File: src/rtl/uart_pkg.sv
// rtl/uart_pkg.sv - shared types and defaults for the UART transmit scheduler
package uart_pkg;

    localparam int DEF_N_REQ        = 4;
    localparam int DEF_DATA_W       = 32;
    localparam int DEF_FRAME_CYCLES = 35;
    localparam int DEF_GAP_CYCLES   = 2;

    typedef enum logic [1:0] {
        IDLE = 2'd0,
        SEND = 2'd1,
        GAP  = 2'd2
    } tx_state_e;

    // Bits needed to index 'value' distinct items; 0 for value <= 1.
    function automatic int clog2(input int value);
        int r;
        r = 0;
        for (int i = 0; i < 31; i++) begin
            if ((1 << i) < value) begin
                r = i + 1;
            end
        end
        return r;
    endfunction

endpackage

File: src/rtl/uart_rr_picker.sv
// rtl/uart_rr_picker.sv - rotate-priority encoder: first set req bit at or after rr_ptr
module uart_rr_picker
    import uart_pkg::*;
#(
    parameter int  N_REQ = DEF_N_REQ,
    localparam int ID_W  = clog2(N_REQ)
) (
    input  logic [N_REQ-1:0] req,
    input  logic [ID_W-1:0]  rr_ptr,
    output logic             valid,
    output logic [ID_W-1:0]  index
);

    logic [ID_W-1:0] cand;

    // Scan from the farthest offset down so the nearest set bit is written last.
    // N_REQ is a power of two, so the ID_W-bit sum wraps naturally.
    always_comb begin
        valid = 1'b0;
        index = '0;
        cand  = '0;
        for (int i = N_REQ - 1; i >= 0; i--) begin
            cand = rr_ptr + ID_W'(i);
            if (req[cand]) begin
                valid = 1'b1;
                index = cand;
            end
        end
    end

endmodule

File: src/rtl/uart_tx_scheduler.sv
// rtl/uart_tx_scheduler.sv - round-robin scheduler feeding one UART transmitter, frame-timed by cycle count
module uart_tx_scheduler
    import uart_pkg::*;
#(
    parameter int  N_REQ        = DEF_N_REQ,
    parameter int  DATA_W       = DEF_DATA_W,
    parameter int  FRAME_CYCLES = DEF_FRAME_CYCLES,
    parameter int  GAP_CYCLES   = DEF_GAP_CYCLES,
    localparam int ID_W         = clog2(N_REQ)
) (
    input  logic                    Baud_Clk,
    input  logic                    Reset,
    input  logic                    Tx_enable,
    input  logic [N_REQ-1:0]        Req,
    input  logic [N_REQ*DATA_W-1:0] Req_Data,
    output logic [N_REQ-1:0]        Ack,
    output logic [ID_W-1:0]         Grant_Id,
    output logic                    Tx_start,
    output logic [DATA_W-1:0]       Tx_Data,
    output logic                    Busy
);

    localparam int CNT_MAX = (FRAME_CYCLES > GAP_CYCLES) ? FRAME_CYCLES : GAP_CYCLES;
    localparam int CNT_W   = clog2(CNT_MAX + 1);

    tx_state_e          state_q, state_d;
    logic [CNT_W-1:0]   cnt_q, cnt_d;
    logic [ID_W-1:0]    rr_ptr_q, rr_ptr_d;
    logic [N_REQ-1:0]   ack_q, ack_d;
    logic [ID_W-1:0]    grant_id_q, grant_id_d;
    logic               tx_start_q, tx_start_d;
    logic [DATA_W-1:0]  tx_data_q, tx_data_d;

    logic               pick_valid;
    logic [ID_W-1:0]    pick_idx;

    uart_rr_picker #(
        .N_REQ (N_REQ)
    ) u_picker (
        .req    (Req),
        .rr_ptr (rr_ptr_q),
        .valid  (pick_valid),
        .index  (pick_idx)
    );

    // Ack/Tx_start default low so each grant produces exactly one pulse.
    always_comb begin
        state_d    = state_q;
        cnt_d      = cnt_q;
        rr_ptr_d   = rr_ptr_q;
        ack_d      = '0;
        grant_id_d = grant_id_q;
        tx_start_d = 1'b0;
        tx_data_d  = tx_data_q;
        case (state_q)
            IDLE: begin
                if (Tx_enable && pick_valid) begin
                    tx_data_d  = Req_Data[pick_idx*DATA_W +: DATA_W];
                    grant_id_d = pick_idx;
                    ack_d      = N_REQ'(1) << pick_idx;
                    tx_start_d = 1'b1;
                    cnt_d      = CNT_W'(FRAME_CYCLES - 1);
                    rr_ptr_d   = pick_idx + ID_W'(1);
                    state_d    = SEND;
                end
            end
            SEND: begin
                if (cnt_q == '0) begin
                    cnt_d   = CNT_W'(GAP_CYCLES - 1);
                    state_d = GAP;
                end else begin
                    cnt_d = cnt_q - CNT_W'(1);
                end
            end
            GAP: begin
                if (cnt_q == '0) begin
                    state_d = IDLE;
                end else begin
                    cnt_d = cnt_q - CNT_W'(1);
                end
            end
            default: begin
                state_d = IDLE;
                cnt_d   = '0;
            end
        endcase
    end

    always_ff @(posedge Baud_Clk) begin
        if (Reset) begin
            state_q    <= IDLE;
            cnt_q      <= '0;
            rr_ptr_q   <= '0;
            ack_q      <= '0;
            grant_id_q <= '0;
            tx_start_q <= 1'b0;
            tx_data_q  <= '0;
        end else begin
            state_q    <= state_d;
            cnt_q      <= cnt_d;
            rr_ptr_q   <= rr_ptr_d;
            ack_q      <= ack_d;
            grant_id_q <= grant_id_d;
            tx_start_q <= tx_start_d;
            tx_data_q  <= tx_data_d;
        end
    end

    assign Ack      = ack_q;
    assign Grant_Id = grant_id_q;
    assign Tx_start = tx_start_q;
    assign Tx_Data  = tx_data_q;
    assign Busy     = (state_q != IDLE);

endmodule
File: config.mk
export PLATFORM = ihp-sg13g2
export DESIGN_NAME = uart_tx_scheduler
export DESIGN_NICKNAME = d
export VERILOG_FILES = /design/src/rtl/uart_pkg.sv /design/src/rtl/uart_rr_picker.sv /design/src/rtl/uart_tx_scheduler.sv
export SDC_FILE = /design/constraint.sdc
export NUM_CORES = 1
export LEC_CHECK = 0
export BUFFER_PORTS_ARGS = -buffer_cell sg13g2_buf_1
export CORE_ASPECT_RATIO = 2
export CORE_MARGIN = 20
export CORE_UTILIZATION = 48
export DETAILED_ROUTE_END_ITERATION = 8
export PLACE_DENSITY = 0.82
export SETUP_SLACK_MARGIN = 0.1
export SLEW_MARGIN = 5
export SYNTH_ARGS = -nofsm -noshare
export SYNTH_HDL_FRONTEND = slang
export SYNTH_SLANG_ARGS = --single-unit
export TNS_END_PERCENT = 10
File: constraint.sdc
create_clock -name Baud_Clk -period 1.2 [get_ports Baud_Clk]
set_input_delay 0 -clock Baud_Clk [delete_from_list [all_inputs] [get_ports Baud_Clk]]
set_output_delay 0 -clock Baud_Clk [all_outputs]
set_load 0.05 [all_outputs]
== Word-level counts from Yosys, hierarchy flattened ==
Index checks and enable logic that the tools add are counted.
Widths: inputs -> output; s select.

* Muxes and demuxes: 25
* Eq/ne operators: 6
* Reductions and logical operators: 9
* $lt $le $gt $ge: 4
* Shift operators: 2
* Add/subtract/negate cells: 5
* Bitwise operators: 2

{| class="wikitable"
|+ Operators with widths
! cell !! count
|-
| $shiftx 128x8->32 || 1
|-
| $mux 6 || 3
|-
| $pmux 6 s3 || 1
|-
| $mux 2 || 7
|-
| $lt 2x3->1 const B || 4
|-
| $mux 1 || 9
|-
| $bmux 1 s2 || 4
|-
| $ne 2x2->1 const B || 4
|-
| $logic_not 6->1 || 1
|-
| $pmux 2 s3 || 1
|-
| $sub 6x1->6 const B || 1
|-
| $add 2x1->2 const B || 2
|-
| $add 2x2->2 const B || 2
|-
| $reduce_and 2->1 || 2
|-
| $shl 1x2->4 const A || 1
|-
| $reduce_and 3->1 || 1
|-
| $reduce_or 3->1 || 1
|-
| $eq 2x1->1 const B || 1
|-
| $eq 2x2->1 const B || 1
|-
| $logic_not 2->1 || 1
|-
| $not 1->1 || 2
|-
| $reduce_bool 2->1 || 1
|-
| $reduce_or 2->1 || 1
|-
| $logic_and 1x1->1 || 1
|}

* Register bits: 49
* Output and inout port bits: 40

== Depth between registers and ports, before layout ==
Gate-level depths: netlist (run 1).

* Depth after elaboration: 10
* Mapped depth: 9
* Gate-level depth less buffers: 5

== By module ==
A second synthesis (run 1) with hierarchy kept.

* Cell total of the unflattened synthesis: 283
* Area, all modules: 5,483.0 um^2

{| class="wikitable"
|+ By module, submodules not included
! module !! cells each !! area each (um^2) !! times used !! seq. area each (um^2)
|-
| uart_tx_scheduler || 271 || 5,352.4 || 1 || 2,400.5
|-
| uart_rr_picker || 12 || 130.6 || 1 || 0.0
|}

== Worst setup path after synthesis (run 1) ==
OpenSTA, ideal clock, no wires.

* Path kind: reg2reg
* Start: register state_q[0]
* End: register tx_data_q[11] (netlist: Tx_Data[11])
* Data arrival time: 1.051 ns
* Path slack: 0.025 ns
* Library setup time: 0.123 ns
* Data required time: 1.077 ns
* Period minus slack after synthesis: 1.175 ns
* Stages on the path, launching flop included: 10
* Cell sequence: dfrbpq_1 > or2_1 > buf_4 > nor4_2 > buf_2 > and2_1 > buf_8 > buf_8 > a22oi_1 > nand4_1

* Longest elaborated chain between the ends: 2

{| class="wikitable"
|+ Ends and longest elaborated chain
! item !! RTL line !! RTL
|-
| from (decl) || uart_tx_scheduler.sv:26 || <nowiki>tx_state_e state_q, state_d;</nowiki>
|-
| from (signal assigned) || uart_tx_scheduler.sv:99 || <nowiki>state_q <= state_d;</nowiki>
|-
| $logic_not 2->1 || uart_tx_scheduler.sv:55 || <nowiki>case (state_q)</nowiki>
|-
| $reduce_and 2->1 (no line) || - ||
|-
| to (signal assigned) || uart_tx_scheduler.sv:105 || <nowiki>tx_data_q <= tx_data_d;</nowiki>
|-
| to (decl) || uart_tx_scheduler.sv:32 || <nowiki>logic [DATA_W-1:0] tx_data_q, tx_data_d;</nowiki>
|}

No other way between the ends.
A chain may end at the register's enable or synchronous reset.

== Worst setup path after layout (run 1) ==
* Start: register rr_ptr_q[1]
* End: register tx_data_q[19] (netlist: Tx_Data[19])

* Longest elaborated chain between the ends: 9
* Elaborated cells between the ends (all ways): 22
* Those cells by class: 3 x add/sub; 1 x shift; 16 x mux; 2 x reduce/logical

{| class="wikitable"
|+ Ends and longest elaborated chain
! item !! RTL line !! RTL
|-
| from (decl) || uart_tx_scheduler.sv:28 || <nowiki>logic [ID_W-1:0] rr_ptr_q, rr_ptr_d;</nowiki>
|-
| from (signal assigned) || uart_tx_scheduler.sv:101 || <nowiki>rr_ptr_q <= rr_ptr_d;</nowiki>
|-
| branches (longest 9 deep; another with $add 2x2->2) || - ||
|}

Several ways; the timed one is not identified. The select of a mux whose other input is x is not followed.

==> qor.txt, run 1 <==
routed len/inst: 28.6 um
Clock Tree Buf Depth: 2
GRT Overall Usage: 0.110
most frequent cells in the layout: buf_1 (204), nand4_1 (128), tiehi (49)
Initial Util: 0.498
TritonCTS Buffers: 9
I/O pin total: 175
antenna violations before repair: 0
relative slew slack: 0.903
yosys warns: 1
Overflow after GRT: 0
Worst VDD drop: 7660 uV
Netlist Area Pre-Place: 0.00557 mm^2
DRT Wirelength: 18.0 mm
first-pass GRT wire length: 26.4 mm
Clock Latency Late Sink: 0.17 ns
CTS tree: built
fin cells: 629
Clock transition at path regs: 0.03 ns
xor/xnor cell area share of the yosys netlist: 0.00782
Required @ worst endpoint: 1.25 ns
die area: 0.0223 mm^2
Final Hold Viols: 0
via density per instance: 6.37
Synth Register Bits: 49
final worst path period need: 1.19 ns
complex-gate fraction of the synthesized area: 0.108
multiplexer area fraction after synthesis: 0
CP endpoint kind: register
Netlist cell types: 29
Setup-failing EPs final: 0
row count: 39
worst-path maximum fanout: 8
max-fanout violation count: 0
antenna diode instance count: 0
status: completed
commonest non-fill, non-tap cell in the layout: buf_1
Iter 0 DRT Violations: 445
register area share after synthesis: 0.431
cell area after layout: 0.00804 mm^2
antenna-violating nets left: 0
Well Taps: 0
synth-to-layout area growth: 44.3%
Core Footprint: 0.0112 mm^2
PwrDens: 690 mW/mm^2
top cell type's share of synthesized area: 0.431
fin crit share: 0.995
Simple-Gate Fraction of Synth Area: 0.346
Port Buf Inserts: 174
detailed-route via count: 4,005
DP Area: 0.00755 mm^2
Max Fclk: 837 MHz
worst setup margin: 0.00549 ns
Nets: 759
vias in the first global route: 3,622
Slew Limit Fails: 0
Max Cap Violations: 0
Leak: 247 nW
H-tree depth: 3
cell taking the most area after synthesis: dfrbpq_1
total design power: 5.55 mW
worst hold slack: 0.0255 ns
worst hold path class: input port to register
Setup CP Type: register to register
Worst-Margin Slew: 0.242 ns
top cells by area, synth: dfrbpq_1 (43%), nand4_1 (25%), a22oi_1 (6.6%)
setup TNS: 0 ns
worst slack, placed: -0.0580 ns
share of layout cells above drive strength 1: 0.130
Worst setup SP type: register
largest net degree at the start of global routing: 9
clock sink total: 49
Clock Root Buffer: buf_8
arrival time at the worst endpoint: 1.25 ns
largest family of logic cells by synthesized area: simple AND/OR/NAND/NOR gates
number of placed instances, taps included: 606
Routability Congestion: 0.612
final core utilization: 0.719
RSZ-0062 raised after global routing: yes
Syn Inst Count: 349
Syn Area/Cell: 16.0 um^2
die height: 192 um
First-pass DRT Iterations: 4
die width: 116 um
clock skew: 0.00259 ns
Residual DRC: 0
HPWL after DPL: 15.2 mm
-- worst paths after layout --
kind,from,end,slack (ns),depth (start not counted)
setup / recovery,rr_ptr_q[1]$_SDFFE_PP0P_,Tx_Data[19]$_SDFFE_PP0P_,0.005,7
hold / removal,Req_Data[62],Tx_Data[30]$_SDFFE_PP0P_,0.03,3
setup reg to reg,rr_ptr_q[1]$_SDFFE_PP0P_,Tx_Data[19]$_SDFFE_PP0P_,0.005,7
hold reg to reg,Grant_Id[1]$_SDFFE_PP0P_,Grant_Id[1]$_SDFFE_PP0P_,0.31,2
-- registers in the layout, indices dropped and copies added (netlist names) --
register and count:
Grant_Id 2, cnt_q 6, Ack 4, rr_ptr_q 2, Tx_start 1, state_q 2, Tx_Data 32
-- cell families (layout without fill, tap and decap cells) --
group,after synthesis,count (layout)
buffers and inverters,53,285
flip-flops,49,49
XOR/XNOR,3,3
AND/OR/NAND/NOR,185,185
AO/OA/AOI/OAI,58,58
other,1,49
-- critical path, stage by stage (launching register included) --
cell and delay (ns):
dfrbpq_2 0.21, buf_1 0.09, nor3_1 0.14, or3_1 0.18, buf_4 0.14, buf_4 0.12
nand4_1 0.13, nand4_1 0.07
-- power breakdown --
part           switching, mW  internal, mW  total, mW
combinational           1.15         0.683       1.84
sequential             0.109          2.60       2.71
clock                  0.432         0.570       1.00
-- timing repair --
item	4_1_cts	5_1_grt
endpoints found under the setup margin	38	46
pin swaps	7	40
setup buffers	3	4
hold buffers	0	0
resized for setup	14	24
-- synthesized netlist by cell type, drive strengths merged --
cell type	number
nand2b	3
nor3	7
or4	2
o21ai	7
dfrbpq	49
or2	5
and2	5
a221oi	2
tiehi	1
nand2	12
a22oi	34
and4	1
nor4	5
nor2	12
xnor2	3
a21o	1
nand3	1
a21oi	14
inv	9
nand4	128
buf	44
or3	1
nor2b	3
-- layer usage --
| layer | global-route usage | part of all wire | wire length, um |
|---|---|---|---|
| Metal5 | 0 | 0.00039 | 7 |
| Metal2 | 0.323 | 0.55 | 9900 |
| Metal3 | 0.130 | 0.36 | 6400 |
| Metal4 | 0.0196 | 0.094 | 1680 |
-- area by class of cell --
class | instances | area, um^2
inverter | 9 | 49.0
multi-input combinational | 246 | 2620
timing repair buffer | 260 | 2350
clock buffer | 9 | 212
clock inverter | 7 | 38.1
sequential | 49 | 2410
fill | 549 | 3140
tie | 49 | 356
Note: power is estimated with default switching activity, not from simulation.
==> run 2, diff against run 1 <==
--- a/config.mk
+++ b/config.mk
@@ -10,8 +10,9 @@
 export CORE_MARGIN = 20
 export CORE_UTILIZATION = 48
 export DETAILED_ROUTE_END_ITERATION = 8
-export PLACE_DENSITY = 0.82
+export PLACE_DENSITY = 0.83
 export SETUP_SLACK_MARGIN = 0.1
+export SKIP_LAST_GASP = 1
 export SLEW_MARGIN = 5
 export SYNTH_ARGS = -nofsm -noshare
 export SYNTH_HDL_FRONTEND = slang
==> qor.txt, run 2 (synthesized netlist as in run 1, its figures left out) <==
row count: 39 (unchanged)
Leak: 238 nW (was 247 nW)
RSZ-0062 raised after global routing: yes (unchanged)
worst-path maximum fanout: 8 (unchanged)
Clock Root Buffer: buf_8 (unchanged)
via density per instance: 6.54 (was 6.37)
Nets: 782 (was 759)
first-pass GRT wire length: 28.3 mm (was 26.4 mm)
RR Startpoint: rr_ptr_q[1]$_SDFFE_PP0P_ (unchanged)
Routability Congestion: 0.619 (was 0.612)
clock sink total: 49 (unchanged)
CP endpoint kind: register (unchanged)
depth of the worst register-to-register path: 8 (was 7)
Clock Latency Late Sink: 0.18 ns (was 0.17 ns)
synth-to-layout area growth: 48.8% (was 44.3%)
Worst VDD drop: 7520 uV (was 7660 uV)
Core Footprint: 0.0112 mm^2 (unchanged)
number of placed instances, taps included: 606 (unchanged)
hold depth: 3 (unchanged)
H-tree depth: 3 (unchanged)
worst hold slack: 0.0199 ns (was 0.0255 ns)
FF-to-FF End: Tx_Data[25]$_SDFFE_PP0P_ (was Tx_Data[19]$_SDFFE_PP0P_)
arrival time at the worst endpoint: 1.38 ns (was 1.25 ns)
Port Buf Inserts: 174 (unchanged)
Required @ worst endpoint: 1.25 ns (about the same)
fin crit share: 1.11 (was 0.995)
Worst-Margin Slew: 0.250 ns (was 0.242 ns)
Well Taps: 0 (unchanged)
detailed-route via count: 4,266 (was 4,005)
die height: 192 um (unchanged)
Worst setup SP type: register (unchanged)
Clock Tree Buf Depth: 2 (unchanged)
Slew Limit Fails: 0 (unchanged)
Setup CP Type: register to register (unchanged)
Max Fclk: 748 MHz (was 837 MHz)
PwrDens: 684 mW/mm^2 (was 690 mW/mm^2)
Overflow after GRT: 0 (unchanged)
max reg flops: 32 (unchanged)
worst setup margin: -0.137 ns (was 0.00549 ns)
Iter 0 DRT Violations: 377 (was 445)
antenna diode instance count: 0 (unchanged)
routed len/inst: 29.2 um (was 28.6 um)
Setup-failing EPs final: 35 (was 0)
failing checks: negative setup slack
most frequent cells in the layout: buf_1 (225), nand4_1 (128), tiehi (49) (was buf_1 (204), nand4_1 (128), tiehi (49))
global routing Metal2 resource utilization: 0.354 (was 0.323)
antenna violations before repair: 0 (unchanged)
Clock transition at path regs: 0.03 ns (about the same)
Metal3 Usage GRT: 0.134 (was 0.130)
hold_sp: Req_Data[58] (was Req_Data[62])
HPWL after DPL: 15.2 mm (about the same)
CTS tree: built (unchanged)
fin cells: 652 (was 629)
Initial Util: 0.498 (unchanged)
Max Cap Violations: 0 (unchanged)
hold path endpoint: Tx_Data[26]$_SDFFE_PP0P_ (was Tx_Data[30]$_SDFFE_PP0P_)
die width: 116 um (unchanged)
First-pass DRT Iterations: 5 (was 4)
relative slew slack: 0.900 (was 0.903)
DRT Wirelength: 19.1 mm (was 18.0 mm)
final worst path period need: 1.34 ns (was 1.19 ns)
R2R Setup Slk: -0.14 ns (was 0.005 ns)
Final Hold Viols: 0 (unchanged)
I/O pin total: 175 (unchanged)
setup TNS: -2.96 ns (was 0 ns)
TritonCTS Buffers: 9 (unchanged)
max-fanout violation count: 0 (unchanged)
status: finished, violations left (was completed)
GRT Overall Usage: 0.118 (was 0.110)
clock skew: 0.00339 ns (was 0.00259 ns)
largest net degree at the start of global routing: 9 (unchanged)
Metal4 Usage GRT: 0.0183 (was 0.0196)
total design power: 5.67 mW (was 5.55 mW)
commonest non-fill, non-tap cell in the layout: buf_1 (unchanged)
Residual DRC: 0 (unchanged)
die area: 0.0223 mm^2 (unchanged)
vias in the first global route: 3,897 (was 3,622)
antenna-violating nets left: 0 (unchanged)
share of layout cells above drive strength 1: 0.127 (was 0.130)
worst hold path class: input port to register (unchanged)
Top Usage Layer GRT: Metal2 (unchanged)
[run 2: cell count changes in the layout (fill, tap and decap cells not counted), moves of 2 or more]
cell / delta
buf_4: -3
buf_2: +2
a21oi_1: -2
a21oi_2: +2
buf_16: +3
nor4_2: -2
nor4_1: +2
buf_1: +21
[run 2: routing by layer]
| metal | wire length, um | vias to the layer above |
|---|---|---|
| Metal1 | - | 1985 |
| Metal2 | 10300 | 1951 |
| Metal3 | 6530 | 321 |
| Metal4 | 2160 | 9 |
| Metal5 | 43 | - |
[run 2: final cells by class]
cell class	instances	area, um^2
inverters	9	50.8
repair buffers	283	2610
flip-flops and latches	49	2410
clock buffers	9	212
clock inverters	7	38.1
multi-input cells	246	2610
tie cells	49	356
fillers	520	2890
[run 2: worst max-delay path: stages (launching register included)]
cell	delay [ns]
dfrbpq_2	0.24
buf_2	0.11
inv_2	0.03
a221oi_1	0.20
and2_2	0.20
buf_8	0.10
buf_16	0.08
nand4_1	0.14
nand4_1	0.10
[run 2: where the power goes]
part | internal, mW | switching [mW] | total, mW
Clock | 0.569 | 0.427 | 0.996
Sequential | 2.60 | 0.113 | 2.71
Combinational | 0.770 | 1.19 | 1.96
Total | 3.94 | 1.73 | 5.67
[run 2: stage by stage]
step	utilization	area, um^2	worst slack (ns)
final	0.741	8290	-0.137
after global routing	0.741	8290	-0.223
after CTS	0.728	8140	0.0102
after detailed placement	0.674	7540	-0.290
after global placement	0.673	7520	-0.0407
after floorplan	-	5940	0.0568
[run 2: how the worst max path moves through the flow]
stage	slack [ns]	to	depth (start not counted)	from
floorplan	0.06	Tx_Data[11]$_SDFFE_PP0P_	9	state_q[0]$_SDFFE_PP0P_
global placement	-0.04	Tx_Data[31]$_SDFFE_PP0P_	8	rr_ptr_q[1]$_SDFFE_PP0P_
detailed placement	-0.29	Tx_Data[27]$_SDFFE_PP0P_	11	rr_ptr_q[1]$_SDFFE_PP0P_
CTS	0.01	Tx_Data[27]$_SDFFE_PP0P_	10	rr_ptr_q[1]$_SDFFE_PP0P_
global route	-0.22	Tx_Data[25]$_SDFFE_PP0P_	8	rr_ptr_q[1]$_SDFFE_PP0P_
finish	-0.14	Tx_Data[25]$_SDFFE_PP0P_	8	rr_ptr_q[1]$_SDFFE_PP0P_
[run 2: what timing repair did]
action,4_1_cts,5_1_grt
cloned,0,0
resized for setup,30,19
hold buffers,0,0
setup buffers,25,6
pin swaps,24,24
endpoints found under the setup margin,42,46
==> run 3, diff against run 2 <==
--- a/config.mk
+++ b/config.mk
@@ -10,10 +10,11 @@
 export CORE_MARGIN = 20
 export CORE_UTILIZATION = 48
 export DETAILED_ROUTE_END_ITERATION = 8
+export MAX_ROUTING_LAYER = Metal4
 export PLACE_DENSITY = 0.83
 export SETUP_SLACK_MARGIN = 0.1
 export SKIP_LAST_GASP = 1
-export SLEW_MARGIN = 5
+export SLEW_MARGIN = 20
 export SYNTH_ARGS = -nofsm -noshare
 export SYNTH_HDL_FRONTEND = slang
 export SYNTH_SLANG_ARGS = --single-unit
==> qor.txt, run 3 (synthesized netlist as in run 1, its figures left out) <==
max reg flops: 32 (unchanged)
largest net degree at the start of global routing: 9 (unchanged)
die area: 0.0223 mm^2 (unchanged)
Setup-failing EPs final: 34 (was 35)
failing checks: negative setup slack (unchanged)
crit path from: rr_ptr_q[1]$_SDFFE_PP0P_ (unchanged)
arrival time at the worst endpoint: 1.36 ns (was 1.38 ns)
delay-heaviest family, CP: simple AND/OR/NAND/NOR gates (unchanged)
worst path cell trace: buf_2, inv_2, a221oi_1, and2_2, buf_8, buf_16, nand4_1, nand4_1 (unchanged)
CP endpoint kind: register (unchanged)
DRT Wirelength: 19.0 mm (was 19.1 mm)
clock skew: 0.00288 ns (was 0.00339 ns)
status: finished, violations left (unchanged)
detailed-route via count: 4,228 (was 4,266)
worst setup margin: -0.119 ns (was -0.137 ns)
Max Cap Violations: 0 (unchanged)
Iter 0 DRT Violations: 410 (was 377)
synth-to-layout area growth: 49.5% (was 48.8%)
HPWL after DPL: 15.2 mm (unchanged)
Crit path top cell by count: nand4_1 (unchanged)
Port Buf Inserts: 174 (unchanged)
Clock Tree Buf Depth: 2 (unchanged)
Nets: 781 (was 782)
TritonCTS Buffers: 9 (unchanged)
max-fanout violation count: 0 (unchanged)
Required @ worst endpoint: 1.25 ns (about the same)
relative slew slack: 0.901 (was 0.900)
row count: 39 (unchanged)
Well Taps: 0 (unchanged)
CTS Hold Bufs: 0 (unchanged)
GRT Overall Usage: 0.164 (was 0.118)
antenna diode instance count: 0 (unchanged)
RSZ-0062 raised after global routing: yes (unchanged)
fin crit share: 1.10 (was 1.11)
cell area after layout: 0.00833 mm^2 (was 0.00829 mm^2)
I/O pin total: 175 (unchanged)
filler cell count: 511 (was 520)
Routability Congestion: 0.758 (was 0.619)
final worst path period need: 1.32 ns (was 1.34 ns)
Leak: 238 nW (about the same)
RR Startpoint: rr_ptr_q[1]$_SDFFE_PP0P_ (unchanged)
die height: 192 um (unchanged)
Clock Root Buffer: buf_8 (unchanged)
Max Fclk: 758 MHz (was 748 MHz)
via density per instance: 6.49 (was 6.54)
vias in the first global route: 3,948 (was 3,897)
Residual DRC: 0 (unchanged)
most frequent cells in the layout: buf_1 (222), nand4_1 (128), tiehi (49) (was buf_1 (225), nand4_1 (128), tiehi (49))
final core utilization: 0.745 (was 0.741)
Clock transition at path regs: 0.03 ns (about the same)
R2R Setup Slk: -0.12 ns (was -0.14 ns)
Final Hold Viols: 0 (unchanged)
PwrDens: 683 mW/mm^2 (was 684 mW/mm^2)
Max stage delay cell, worst path: dfrbpq_2 (unchanged)
setup TNS: -2.41 ns (was -2.96 ns)
hold_sp: Req_Data[58] (unchanged)
Worst VDD drop: 7500 uV (was 7520 uV)
DRT Metal2 WL: 10.2 mm (was 10.3 mm)
worst-path maximum fanout: 8 (unchanged)
antenna-violating nets left: 0 (unchanged)
Slew Limit Fails: 0 (unchanged)
count of buffer and inverter cells on the critical path: 4 (unchanged)
Worst path max stage delay: 0.23 ns (was 0.24 ns)
DP Area: 0.00754 mm^2 (unchanged)
CTS tree: built (unchanged)
worst slack, placed: -0.290 ns (unchanged)
WL Metal4: 2.30 mm (was 2.16 mm)
Initial Util: 0.498 (unchanged)
antenna violations before repair: 0 (unchanged)
clock sink total: 49 (unchanged)
share of layout cells above drive strength 1: 0.131 (was 0.127)
H-tree depth: 3 (unchanged)
Core Footprint: 0.0112 mm^2 (unchanged)
die width: 116 um (unchanged)
Clock Latency Late Sink: 0.18 ns (about the same)
worst hold path class: input port to register (unchanged)
commonest non-fill, non-tap cell in the layout: buf_1 (unchanged)
First-pass DRT Iterations: 5 (unchanged)
Overflow after GRT: 0 (unchanged)
WL Metal3: 6.56 mm (was 6.53 mm)
Worst-Margin Slew: 0.249 ns (was 0.250 ns)
Setup CP Type: register to register (unchanged)
routed len/inst: 29.2 um (about the same)
Worst setup SP type: register (unchanged)
first-pass GRT wire length: 28.3 mm (unchanged)
[run 3: cell types whose count changed in the layout (fill, tap and decap cells not counted), sizes merged]
| cell | change |
|---|---|
| buf | -1 |
[run 3: final timing paths]
path | depth (start not counted) | end
setup / recovery | 8 | Tx_Data[25]$_SDFFE_PP0P_
hold / removal | 3 | Tx_Data[26]$_SDFFE_PP0P_
setup reg to reg | 8 | Tx_Data[25]$_SDFFE_PP0P_
hold reg to reg | 2 | Grant_Id[0]$_SDFFE_PP0P_
[run 3: layer usage]
metal	part of all wire	global-route usage	vias up
Metal1	-	-	1980
Metal2	0.53	0.349	1896
Metal3	0.34	0.134	352
Metal4	0.12	0.0216	0
Metal5	0	-	-
[run 3: area by class of cell]
cell class | count | area, um^2 | area share
clock buffer | 9 | 212 | 0.0255
clock inverter | 7 | 38.1 | 0.00458
inverter | 9 | 50.8 | 0.00610
multi-input combinational | 246 | 2610 | 0.313
sequential | 49 | 2410 | 0.289
tie | 49 | 356 | 0.0427
timing repair buffer | 282 | 2650 | 0.319
[run 3: power by group]
group	internal, mW	switching, mW	total, mW
sequential	2.60	0.113	2.71
combinational	0.793	1.18	1.98
clock	0.569	0.426	0.995
[run 3: worst register-to-register path: cells and delay by family (launching register included)]
kind / cells / stage delay [ns]
simple gates: 3 / 0.44
buf+inv: 4 / 0.31
flops: 1 / 0.23
compound gates: 1 / 0.20
[run 3: stage by stage]
stage | total power, mW | instances | hold WS, ns
finish | 5.69 | 651 | 0.0203
CTS | 5.56 | 646 | 0.00765
global route | 5.91 | 651 | 0.0167
global placement | 4.38 | 604 | 0.195
detailed placement | 4.43 | 606 | 0.200
floorplan | 3.84 | 397 | 0.129
[run 3: timing repair]
item                       CTS  global route
pin swaps                   24            27
setup buffers               25             5
setup endpoints to repair   42            46
resized for setup           30            24
